File: src/rtl/page_pkg.sv
// Shared types and helpers for the page stream bridge.
package page_pkg;

   localparam int PAGE_PAYLOAD_BITS = 32;

   typedef enum logic [1:0] {
      IDLE  = 2'd0,
      RUN   = 2'd1,
      DRAIN = 2'd2
   } page_state_t;

   function automatic int page_clog2(input int n);
      int r;
      r = 0;
      while ((1 << r) < n) r++;
      return r;
   endfunction

endpackage

File: src/rtl/page_hs_fifo.sv
// Per-channel vld/ack skid FIFO with a registered accept and a registered head word.
module page_hs_fifo #(
   parameter int W          = 32,
   parameter int DEPTH_LOG2 = 2
) (
   input  logic         clk,
   input  logic         reset,
   input  logic [W-1:0] in_data,
   input  logic         in_vld,
   output logic         in_ack,
   output logic [W-1:0] out_data,
   output logic         out_vld,
   input  logic         out_ack
);

   localparam int DEPTH = 1 << DEPTH_LOG2;
   localparam logic [DEPTH_LOG2:0] FULL_CNT = (DEPTH_LOG2+1)'(DEPTH);

   logic [W-1:0]            mem_q [DEPTH];
   logic [DEPTH_LOG2-1:0]   wr_ptr_q, wr_ptr_d;
   logic [DEPTH_LOG2-1:0]   rd_ptr_q, rd_ptr_d;
   logic [DEPTH_LOG2:0]     cnt_q, cnt_d;
   logic                    ack_q, ack_d;
   logic [W-1:0]            dout_q, dout_d;
   logic                    push, pop;

   assign push     = in_vld && ack_q;
   assign pop      = out_vld && out_ack;
   assign in_ack   = ack_q;
   assign out_vld  = (cnt_q != '0);
   assign out_data = dout_q;

   // Next pointers/occupancy; head word is looked up ahead so it is registered on output.
   // When the new head is the slot being written this cycle, take it straight from the input.
   always_comb begin
      wr_ptr_d = wr_ptr_q;
      rd_ptr_d = rd_ptr_q;
      cnt_d    = cnt_q;
      dout_d   = dout_q;
      if (push) wr_ptr_d = wr_ptr_q + 1'b1;
      if (pop)  rd_ptr_d = rd_ptr_q + 1'b1;
      if (push && !pop)      cnt_d = cnt_q + 1'b1;
      else if (pop && !push) cnt_d = cnt_q - 1'b1;
      ack_d = (cnt_d != FULL_CNT);
      if (cnt_d != '0) begin
         if (push && (wr_ptr_q == rd_ptr_d)) dout_d = in_data;
         else                                 dout_d = mem_q[rd_ptr_d];
      end
   end

   // Storage array; stale contents are harmless once pointers are reset.
   always_ff @(posedge clk) begin
      if (push) mem_q[wr_ptr_q] <= in_data;
   end

   // Control state and output register.
   always_ff @(posedge clk) begin
      if (reset) begin
         wr_ptr_q <= '0;
         rd_ptr_q <= '0;
         cnt_q    <= '0;
         ack_q    <= 1'b0;
         dout_q   <= '0;
      end else begin
         wr_ptr_q <= wr_ptr_d;
         rd_ptr_q <= rd_ptr_d;
         cnt_q    <= cnt_d;
         ack_q    <= ack_d;
         dout_q   <= dout_d;
      end
   end

endmodule

File: src/rtl/page_stream_bridge.sv
// Page shell: per-stream skid FIFOs plus kernel start/drain sequencing.
//  state | meaning
//  IDLE  | waiting for ap_start, kernel not started
//  RUN   | kern_start high, counting kern_done pulses
//  DRAIN | kernel finished, waiting for output FIFOs and kernel outputs to go quiet
module page_stream_bridge
   import page_pkg::*;
#(
   parameter int PAYLOAD_BITS    = PAGE_PAYLOAD_BITS,
   parameter int NUM_IN_PORTS    = 1,
   parameter int NUM_OUT_PORTS   = 1,
   parameter int FIFO_DEPTH_LOG2 = 2,
   parameter int CNT_BITS        = 16,
   parameter int AUTO_RESTART    = 1
) (
   input  logic                                    clk,
   input  logic                                    reset,
   input  logic                                    ap_start,
   input  logic [NUM_IN_PORTS*PAYLOAD_BITS-1:0]    if_dout,
   input  logic [NUM_IN_PORTS-1:0]                 if_vld,
   output logic [NUM_IN_PORTS-1:0]                 if_ack,
   output logic [NUM_IN_PORTS*PAYLOAD_BITS-1:0]    kin_data,
   output logic [NUM_IN_PORTS-1:0]                 kin_vld,
   input  logic [NUM_IN_PORTS-1:0]                 kin_ack,
   input  logic [NUM_OUT_PORTS*PAYLOAD_BITS-1:0]   kout_data,
   input  logic [NUM_OUT_PORTS-1:0]                kout_vld,
   output logic [NUM_OUT_PORTS-1:0]                kout_ack,
   output logic [NUM_OUT_PORTS*PAYLOAD_BITS-1:0]   if_din,
   output logic [NUM_OUT_PORTS-1:0]                if_out_vld,
   input  logic [NUM_OUT_PORTS-1:0]                if_out_ack,
   output logic                                    kern_start,
   input  logic                                    kern_done,
   output logic                                    busy,
   output logic [CNT_BITS-1:0]                     run_count
);

   page_state_t         state_q, state_d;
   logic [CNT_BITS-1:0] run_count_q, run_count_d;
   logic                out_idle;

   for (genvar i = 0; i < NUM_IN_PORTS; i++) begin : g_in
      page_hs_fifo #(.W(PAYLOAD_BITS), .DEPTH_LOG2(FIFO_DEPTH_LOG2)) u_fifo (
         .clk      (clk),
         .reset    (reset),
         .in_data  (if_dout[i*PAYLOAD_BITS +: PAYLOAD_BITS]),
         .in_vld   (if_vld[i]),
         .in_ack   (if_ack[i]),
         .out_data (kin_data[i*PAYLOAD_BITS +: PAYLOAD_BITS]),
         .out_vld  (kin_vld[i]),
         .out_ack  (kin_ack[i])
      );
   end

   for (genvar i = 0; i < NUM_OUT_PORTS; i++) begin : g_out
      page_hs_fifo #(.W(PAYLOAD_BITS), .DEPTH_LOG2(FIFO_DEPTH_LOG2)) u_fifo (
         .clk      (clk),
         .reset    (reset),
         .in_data  (kout_data[i*PAYLOAD_BITS +: PAYLOAD_BITS]),
         .in_vld   (kout_vld[i]),
         .in_ack   (kout_ack[i]),
         .out_data (if_din[i*PAYLOAD_BITS +: PAYLOAD_BITS]),
         .out_vld  (if_out_vld[i]),
         .out_ack  (if_out_ack[i])
      );
   end

   assign out_idle   = (if_out_vld == '0) && (kout_vld == '0);
   assign kern_start = (state_q == RUN);
   assign busy       = (state_q != IDLE);
   assign run_count  = run_count_q;

   // Sequencing; dropping ap_start mid-run only suppresses the restart.
   always_comb begin
      state_d     = state_q;
      run_count_d = run_count_q;
      case (state_q)
         IDLE:  if (ap_start) state_d = RUN;
         RUN: begin
            if (kern_done) begin
               if (run_count_q != '1) run_count_d = run_count_q + 1'b1;
               if (!((AUTO_RESTART != 0) && ap_start)) state_d = DRAIN;
            end
         end
         DRAIN: if (out_idle) state_d = IDLE;
         default: state_d = IDLE;
      endcase
   end

   // FSM and run counter registers.
   always_ff @(posedge clk) begin
      if (reset) begin
         state_q     <= IDLE;
         run_count_q <= '0;
      end else begin
         state_q     <= state_d;
         run_count_q <= run_count_d;
      end
   end

endmodule

File: config.mk
export PLATFORM = ihp-sg13g2
export DESIGN_NAME = page_stream_bridge
export DESIGN_NICKNAME = d
export VERILOG_FILES = /design/src/rtl/page_pkg.sv /design/src/rtl/page_hs_fifo.sv /design/src/rtl/page_stream_bridge.sv
export SDC_FILE = /design/constraint.sdc
export NUM_CORES = 1
export LEC_CHECK = 0
export BUFFER_PORTS_ARGS = -buffer_cell sg13g2_buf_2
export CAP_MARGIN = 0
export CORE_MARGIN = 20
export CORE_UTILIZATION = 46
export CTS_CLUSTER_DIAMETER = 200
export CTS_CLUSTER_SIZE = 8
export DETAILED_ROUTE_END_ITERATION = 10
export GPL_TIMING_DRIVEN = 0
export HOLD_SLACK_MARGIN = 0.1
export PLACE_DENSITY = 0.7
export SETUP_SLACK_MARGIN = 0.02
export SYNTH_ARGS = -nofsm -noshare
export SYNTH_HDL_FRONTEND = slang
export SYNTH_SLANG_ARGS = --single-unit
File: constraint.sdc
create_clock -name clk -period 3.5 [get_ports clk]
set_clock_uncertainty 0.2 [all_clocks]
set_input_delay 0.175 -clock clk [delete_from_list [all_inputs] [get_ports clk]]
set_output_delay 0.175 -clock clk [all_outputs]
set_load 0.03 [all_outputs]
After elaboration in Yosys (flattened, before gate mapping)
Memories as Yosys holds them, arrays and structs flattened. A register that Yosys moved wholly into a read port is not among the register bits.
Index checks and enable logic that the tools add are counted.
W data, S select, Z words.

word-level totals
  register bits after elaboration = 34
  RAM bits = 256
  output and inout port bits = 86
  memories kept = 2

memories
  name                   depth  width  rd ports  clocked after Yosys merged registers in  write ports  RTL line            text
  g_in[0].u_fifo.mem_q   4      32     1         1                                        1            page_hs_fifo.sv:19  logic [W-1:0] mem_q [DEPTH];
  g_out[0].u_fifo.mem_q  4      32     1         1                                        1            page_hs_fifo.sv:19

operators by class
  $add $sub $neg = 9
  equality and inequality tests = 9
  mux-type cells = 15
  bitwise logic cells = 2
  reduce and logical (&&, ||, !) cells = 21

operators with widths
  kind                     count
  $add A16 B1 Y16 const B  1
  $ne A16 B16 Y1 const B   1
  $mux W2                  6
  $mux W3                  4
  $reduce_bool A3 Y1       4
  $logic_and A1 B1 Y1      9
  $add A2 B1 Y2 const B    4
  $add A3 B1 Y3 const B    2
  $ne A2 B2 Y1 const B     3
  $ne A3 B3 Y1 const B     2
  $pmux W2 S3              1
  $sub A3 B1 Y3 const B    2
  $logic_not A1 Y1         4
  $mux W1                  4
  $reduce_and A4 Y1        1
  $reduce_and A3 Y1        1
  $eq A2 B1 Y1 const B     1
  $eq A2 B2 Y1 const B     1
  $logic_not A2 Y1         1
  $ne A2 B1 Y1 const B     1
  $not A1 Y1               2
  $reduce_bool A2 Y1       1

Depth between registers and ports, before layout
Gate-level depths: netlist of run 1.

  word-level depth = 6
  depth in mapped cells = 11
  depth with buffers taken out = 7

Hierarchy
A second synthesis of run 1 with hierarchy kept.

second synthesis, totals
  cells, all modules = 1981
  area, all modules = 35525.9 um^2

modules (own cells, without submodules)
  module                           instances  cells an instance  area each (um^2)
  page_hs_fifo at g_out[0].u_fifo  1          923                17313.0
  page_hs_fifo at g_in[0].u_fifo   1          944                16433.0
  page_stream_bridge               1          114                1779.9

Least setup slack after synthesis of run 1
No wires, ideal clock.

  kind = reg2reg
  from = register g_in[0].u_fifo.cnt_q[1]
  to = register g_in[0].u_fifo.dout_q[0], read port of g_in[0].u_fifo.mem_q
  setup time = 0.121 ns
  data arrival time = 1.407 ns
  required time = 3.179 ns
  setup slack = 1.771 ns
  stages on the path, launching flop included = 12
  buffers on the path = 4
  period minus slack after synthesis = 1.729 ns
  cell sequence = dfrbpq_1 > buf_16 > nor3_2 > inv_4 > a221oi_1 > buf_8 > mux2_2 > a21oi_2 > buf_8 > buf_16 > nand4_1 > nand3_1

on the way
  longest elaborated chain between the ends = 6
  elaborated cells on any way between the ends = 11
  those cells by class = add/sub: 2; mux: 3; reduce/logical: 6

RTL lines
  what                                                     RTL line                                text
  start: declaration                                       page_hs_fifo.sv:22                      logic [DEPTH_LOG2:0] cnt_q, cnt_d;
  start signal: assignment                                 page_hs_fifo.sv:67                      cnt_q <= cnt_d;
  $reduce_bool A3 Y1 *                                     page_hs_fifo.sv:30                      assign out_vld = (cnt_q != '0);
  named net kin_vld                                        page_stream_bridge.sv:23                output logic [NUM_IN_PORTS-1:0] kin_vld,
  $logic_and A1 B1 Y1 *                                    page_hs_fifo.sv:28                      assign pop = out_vld && out_ack;
  $logic_and A1 B1 Y1 or $logic_not A1 Y1 (tied branches)  page_hs_fifo.sv:43, page_hs_fifo.sv:42
  $mux W3 or $logic_and A1 B1 Y1 (tied branches)           page_hs_fifo.sv:43, page_hs_fifo.sv:42
  $mux W3                                                  page_hs_fifo.sv:42                      if (push && !pop) cnt_d = cnt_q + 1'b1;
  $reduce_bool A3 Y1                                       page_hs_fifo.sv:45                      if (cnt_d != '0) begin
  end: declaration                                         page_hs_fifo.sv:24                      logic [W-1:0] dout_q, dout_d;

The timed path passes the listed nets; every way through them passes the cells marked *.
A chain may end at the register's enable or synchronous reset.

Final worst setup path of run 1
  from = input port kout_vld
  to = register g_out[0].u_fifo.dout_q[5], read port of g_out[0].u_fifo.mem_q

on the way
  longest elaborated chain between the ends = 6
  elaborated cells on any way between the ends = 7
  those cells by class = mux: 2; reduce/logical: 5

RTL lines
  what                   RTL line                  text
  start: declaration     page_stream_bridge.sv:26  input logic [NUM_OUT_PORTS-1:0] kout_vld,
  $logic_and A1 B1 Y1 *  page_hs_fifo.sv:27        assign push = in_vld && ack_q;
  $logic_not A1 Y1       page_hs_fifo.sv:43        else if (pop && !push) cnt_d = cnt_q - 1'b1;
  $logic_and A1 B1 Y1    page_hs_fifo.sv:43
  $mux W3                page_hs_fifo.sv:43
  $mux W3 *              page_hs_fifo.sv:42
  $reduce_bool A3 Y1 *   page_hs_fifo.sv:45
  end: declaration       page_hs_fifo.sv:24

Every way passes the cells marked *; elsewhere a longest branch is shown, timed or not.

==> flow_metrics.tcl, run 1 <==
set metrics [dict create \
    routed_wl_mm 67.9 \
    avgSynthCellArea_um2 22.4 \
    htree_levels 3 \
    place_area_um2 37400 \
    seq_area_frac_synth_pct 52.6 \
    design.core.area_um2 70700 \
    hold_path_class "register to register" \
    max_stage_delay_ns 0.37 \
    postCtsSetupRepairBufs 0 \
    globalplace.congestion 0.496 \
    p_per_area_nw_per_um2 314 \
    relSlewSlack_pct 80.4 \
    synth_flop_cell "dfrbpq_1" \
    cts_tree "built" \
    dp_hpwl_mm 51.5 \
    grt_use_total_pct 9.30 \
    cap_violations 0 \
    start_util_pct 46.6 \
    worstPathRequired_ns 3.50 \
    worstPathMaxFanout 8 \
    drt_iter0_markers 642 \
    period_minus_slack_ns 2.30 \
    ant_nets 0 \
    arrival_ns 2.30 \
    worstMarginPinSlew_ns 0.492 \
    min_path_cells 2 \
    yosysTopAreaCellShare_pct 52.6 \
    crit_chain "dlygate4sd3_1 > buf_4 > and2_1 > buf_8 > buf_1 > nor4_1 > or2_1 > buf_8 > buf_1 > buf_2 > buf_1 > nor3_1 > a22oi_1 > nand2_1" \
    n_tap_cell 0 \
    crit_top_cell "buf_1" \
    die_height_um 308 \
    syn_area_um2 33000 \
    power_frac_comb_pct 20.7 \
    fin_util_pct 58.1 \
    first_global_vias 13700 \
    finalCritPeriodShare_pct 65.6 \
    hold_viol 0 \
    dr_total_vias 12900 \
    fin_nets 2250 \
    cpMaxStageDelayCell "dlygate4sd3_1" \
    io_pins 158 \
    antenna_cells 0 \
    drive_gt1_share_pct 13.1 \
    grt_start_max_net_pins 9 \
    cts.clk_slew.worst_paths_ns 0.03 \
    setup_ws_ns 1.20 \
    swShare_pct 20.8 \
    die-area_um2 94800 \
    setup.worst_path.end_class "register" \
    synth_cell_type_count 41 \
    cts.sinks 354 \
    internal_power_mw 10.2 \
    fill_cells 3530 \
    grt_pass1_wl_mm 103 \
    cts_buffers 54 \
    rsz0062_at_grt "false" \
    antenna_found_initial 0 \
    clock_latency_ns 0.33 \
    synth.top_cells.by_area "dfrbpq_1, mux2_1, mux4_1" \
    seq_power_share_pct 52.9 \
    multi_input_area_um2 13300 \
    seqCellArea_um2 17300 \
    critPathKind "primary input to register" \
    via_per_inst 5.92 \
    synth_area_leader_cell "dfrbpq_1" \
    status "completed" \
    power.leakage_nw 2150 \
    numPortBuffers 121 \
    clk_root_buffer_cell "buf_8" \
    stdcell_area_um2 41100 \
    synthCells 1471 \
    clockBufferDepth 3 \
    gr-total-overflow 0 \
    post-place-ws_ns 1.32 \
    area_growth_pct 24.5 \
    fin_setup_tns_ns 0 \
    cts_resized 0 \
    final_max_slew_viol_count 0 \
    fanout_violations 0 \
    rr_worst_depth 12 \
    pwr-share-clk_pct 26.4 \
    start_kind "primary input" \
    fmax_mhz 435 \
    drt-pass1-iter-count 5 \
    wire_per_inst_um 31.2 \
    p_sw_mw 2.69 \
    finalSetupViolCount 0 \
    ir_drop_v 0.00579 \
    fp-row-count 70 \
    total_power_mw 12.9 \
    synth-seq-cells 354 \
    route.detailed.drc 0 \
    die_w_um 308 \
    ys_warn_count 1 \
]
[sequential cells by signal, summed over array words and instances, names as in the netlist]
register,count
g_in.u_fifo.rd_ptr_q,2
state_q,2
g_in.u_fifo.mem_q,128
g_out.u_fifo.out_data,32
g_out.u_fifo.wr_ptr_q,2
g_out.u_fifo.mem_q,128
run_count,16
g_in.u_fifo.cnt_q,3
g_out.u_fifo.rd_ptr_q,2
g_out.u_fifo.in_ack,1
g_in.u_fifo.wr_ptr_q,2
g_out.u_fifo.cnt_q,3
g_in.u_fifo.out_data,32
g_in.u_fifo.in_ack,1
[layout by cell type, fill, tap and decap left out, types with 5 or more instances in the layout]
| master | instances |
|---|---|
| a22oi_1 | 34 |
| mux2_1 | 257 |
| nor2b_1 | 41 |
| mux4_1 | 94 |
| buf_4 | 11 |
| buf_1 | 189 |
| tiehi | 354 |
| o21ai_1 | 44 |
| dfrbpq_1 | 354 |
| nor3_1 | 43 |
| nand2_1 | 114 |
| buf_16 | 57 |
| and2_1 | 5 |
| or2_1 | 6 |
| dlygate4sd3_1 | 78 |
| nand3_1 | 108 |
| xnor2_1 | 12 |
| nand4_1 | 38 |
| nor2_1 | 40 |
| buf_8 | 29 |
| a21oi_1 | 14 |
| xor2_1 | 10 |
| buf_2 | 170 |
| inv_1 | 42 |
[stage by stage]
stage,hold slack (ns),instances
after floorplan,0.0718,1824
after global placement,0.0813,1945
after detailed placement,0.0901,2044
after CTS,0.100,2180
after global routing,0.124,2180
final,0.101,2180
[final cells by class]
class                           count  area share, %
Clock buffer                       58           5.93
Sequential cell                   354           42.2
Tie cell                          354           6.25
Inverter                           44          0.609
Multi-Input combinational cell    894           32.4
Timing Repair Buffer              298           7.52
Buffer                            178           5.09
[final timing paths]
path                               startpoint                          end  slack, ns
hold reg to reg   g_out[0].u_fifo.mem_q[3][9]  g_out[0].u_fifo.mem_q[3][9]       0.10
hold / removal    g_out[0].u_fifo.mem_q[3][9]  g_out[0].u_fifo.mem_q[3][9]       0.10
setup / recovery                     kout_vld  g_out[0].u_fifo.out_data[5]       1.20
setup reg to reg       g_out[0].u_fifo.in_ack  g_out[0].u_fifo.out_data[5]       1.31
[power by group through the flow]
stage               clock, mW  sequential (mW)  combinational (mW)
global placement            0             6.84                2.47
global route             3.59             6.89                2.85
CTS                      3.44             6.83                2.67
detailed placement          0             6.87                2.59
floorplan                   0             6.90                1.83
finish                   3.42             6.83                2.67
[cell usage after synthesis, types with 2 or more instances]
cell type / n
nand3b_1: 2
buf_16: 8
buf_1: 90
or2_1: 6
a21o_2: 2
nor4_2: 2
nand3_1: 108
a22oi_1: 34
mux4_1: 94
nor2_1: 40
buf_4: 11
and3_2: 2
buf_8: 20
inv_4: 2
xor2_1: 10
nor2b_1: 41
xnor2_1: 12
a21oi_1: 14
o21ai_1: 44
inv_1: 42
and3_1: 4
nand4_1: 38
a21oi_2: 3
nor3_2: 3
nor3_1: 43
or3_1: 4
a221oi_1: 2
nand2_1: 114
and2_1: 5
nor4_1: 3
buf_2: 49
mux2_1: 257
dfrbpq_1: 354
[worst max-delay path: cells and delay by family]
family | cells | cell delay [ns]
buffers and inverters | 8 | 1.32
and+or+nand+nor | 5 | 0.71
AOI/OAI and AO/OA | 1 | 0.11
[layer usage]
metal | vias to the layer above | wire length, um | share of wire [%] | global-route usage [%]
Metal5 | - | 0 | 0 | 0
Metal2 | 5965 | 35900 | 53 | 22.7
Metal1 | 6696 | - | - | -
Metal3 | 248 | 30500 | 45 | 15.1
Metal4 | 0 | 1570 | 2.3 | 0.126
[repair_timing]
item	CTS	global route
endpoints found under the setup margin	0	0
endpoints found under the hold margin	338	0
hold buffers	78	0
[cell families (layout without fill, tap and decap cells)]
family,after synthesis,after routing,synth area share (%)
AOI/OAI and AO/OA,100,100,3.06
xor gates and xnor gates,22,22,0.968
buffers and inverters,222,578,7.10
DFF,354,354,52.6
muxes,352,352,25.0
other,1,354,0.0220
and+or+nand+nor,420,420,11.3
Note: power is estimated with default switching activity, not from simulation.
==> run 2, diff against run 1 <==
PLACE_DENSITY = 0.72   (was 0.7)
clock period = 1.9 ns   (was 3.5 ns; I/O delays follow)
==> run 2 against run 1 <==
Net effect: clock power grew 83%; critical endpoint is now g_in[0].u_fifo.out_data[26]; register-to-register slack got worse by 1.2 ns; non-clock buffer count rose by 21; global-route usage about the same; design area up 1.5%; sequential share of layout area decreased by 0.61 points; flip-flop and latch count unchanged; largest power group unchanged; total power rose by 86%; wire length down 0.12%; setup slack worse by 1.1 ns.
==> flow_metrics.tcl, run 2 (same netlist as run 1, synthesis figures left out) <==
set metrics [dict create \
    crit_start "kin_ack" \
    wl_metal2_mm 36.4 \
    finalCritPeriodShare_pct 95.1 \
    setup.worst_path.end_class "register" \
    cap_violations 0 \
    final_cell_mix "tiehi, dfrbpq_1, mux2_1, buf_2, buf_1" \
    antenna_found_initial 0 \
    cts.clk_slew.worst_paths_ns 0.03 \
    route.detailed.drc 0 \
    design.core.area_um2 70700 \
    antenna_cells 0 \
    n_tap_cell 0 \
    drive_gt1_share_pct 15.1 \
    final_max_slew_viol_count 0 \
    drt-pass1-iter-count 4 \
    clk_root_buffer_cell "buf_8" \
    p_per_area_nw_per_um2 575 \
    total_power_mw 24.0 \
    relSlewSlack_pct 81.8 \
    period_minus_slack_ns 1.81 \
    ant_nets 0 \
    ir_drop_v 0.00858 \
    die_height_um 308 \
    clock_latency_ns 0.34 \
    fanout_violations 0 \
    worstPathMaxFanout 8 \
    start_util_pct 46.6 \
    arrival_ns 1.81 \
    fin_nets 2271 \
    area_growth_pct 26.4 \
    routed_wl_mm 67.9 \
    finalSetupViolCount 0 \
    globalplace.congestion 0.495 \
    grt_start_max_net_pins 9 \
    cts_buffers 54 \
    worstHoldStart "g_out[0].u_fifo.mem_q[3][5]" \
    grt_pass1_wl_mm 103 \
    routed-wl-metal4_mm 1.54 \
    worstPathRequired_ns 1.90 \
    fin_util_pct 58.9 \
    via_per_inst 5.88 \
    critPathKind "primary input to register" \
    io_pins 158 \
    wl_metal3_mm 30.0 \
    gr-total-overflow 0 \
    drt_iter0_markers 545 \
    wire_per_inst_um 30.8 \
    die-area_um2 94800 \
    fmax_mhz 553 \
    power.leakage_nw 2140 \
    largestRegisters "g_in.u_fifo.mem_q x128, g_out.u_fifo.mem_q x128" \
    start_kind "primary input" \
    final_common_cell "tiehi" \
    die_w_um 308 \
    htree_levels 3 \
    r2r_start "g_in[0].u_fifo.cnt_q[1]" \
    dr_total_vias 12900 \
    rsz0062_at_grt "true" \
    numPortBuffers 121 \
    fill_cells 3449 \
    status "completed" \
    worstMarginPinSlew_ns 0.457 \
    hold_path_class "register to register" \
    fp-row-count 70 \
    clockBufferDepth 3 \
    first_global_vias 14000 \
    cts_tree "built" \
    hold_viol 0 \
    grt_use_total_pct 9.32 \
    dp_hpwl_mm 51.1 \
    cts.sinks 354 \
    r2r_slack_ns 0.10 \
]
## run 2: cell count changes in the layout (fill, tap and decap cells not counted)
cell	before	now
buf_4	11	21
dlygate4sd3_1	78	84
buf_8	29	40
buf_1	189	161
dfrbpq_2	0	4
buf_2	170	189
buf_16	57	60
dfrbpq_1	354	350
## run 2: worst paths after layout
kind              cells after the start                     endpoint
hold reg to reg                       2  g_out[0].u_fifo.mem_q[3][5]
hold / removal                        2  g_out[0].u_fifo.mem_q[3][5]
setup / recovery                     14  g_in[0].u_fifo.out_data[26]
setup reg to reg                     11  g_in[0].u_fifo.out_data[26]
## run 2: power by group
group / switching, mW / internal, mW
combinational: 2.17 / 2.97
sequential: 0.598 / 12.0
clock: 2.20 / 4.07
total: 4.96 / 19.0
## run 2: stage by stage
| step | setup TNS [ns] | instance area [um^2] | hold WS (ns) | worst slack [ns] | cells |
|---|---|---|---|---|---|
| floorplan | 0 | 35600 | -0.00784 | 0.171 | 1824 |
| global placement | 0 | 36700 | 0.0785 | 0.0711 | 1945 |
| detailed placement | -11.28 | 37400 | 0.0791 | -0.276 | 2044 |
| CTS | 0 | 41400 | 0.101 | 0.0168 | 2192 |
| global route | 0 | 41700 | 0.105 | 0.00993 | 2201 |
| finish | 0 | 41700 | 0.0988 | 0.0929 | 2201 |
## run 2: area by class of cell
type	count	area, um^2	share of cell area (%)
multi-input cells	894	13300	31.9
clock buffers	58	2430	5.84
inverters	44	250	0.600
flip-flops and latches	354	17300	41.6
repair buffers	321	3750	9.00
tie cells	354	2570	6.16
plain buffers	176	2040	4.89
## run 2: per-layer routing
metal	vias to the layer above	part of all wire, %	GRT usage (%)
Metal3	224	44	14.9
Metal5	-	0	0
Metal2	5962	54	23.0
Metal1	6746	-	-
Metal4	0	2.3	0.113
## run 2: repair_timing
item,CTS,global route
hold buffers,84,0
resized for setup,40,44
pin swaps,12,24
endpoints found under the hold margin,347,0
setup buffers,6,11
setup endpoints to repair,55,86
## run 2: worst max-delay path, stage by stage
cell           delay [ns]
dlygate4sd3_1        0.37
buf_2                0.09
buf_4                0.09
buf_2                0.11
nor2b_1              0.05
a221oi_1             0.15
buf_8                0.14
mux2_2               0.19
a21o_2               0.16
buf_16               0.09
buf_16               0.07
buf_16               0.07
nand3_1              0.04
nand3_1              0.08
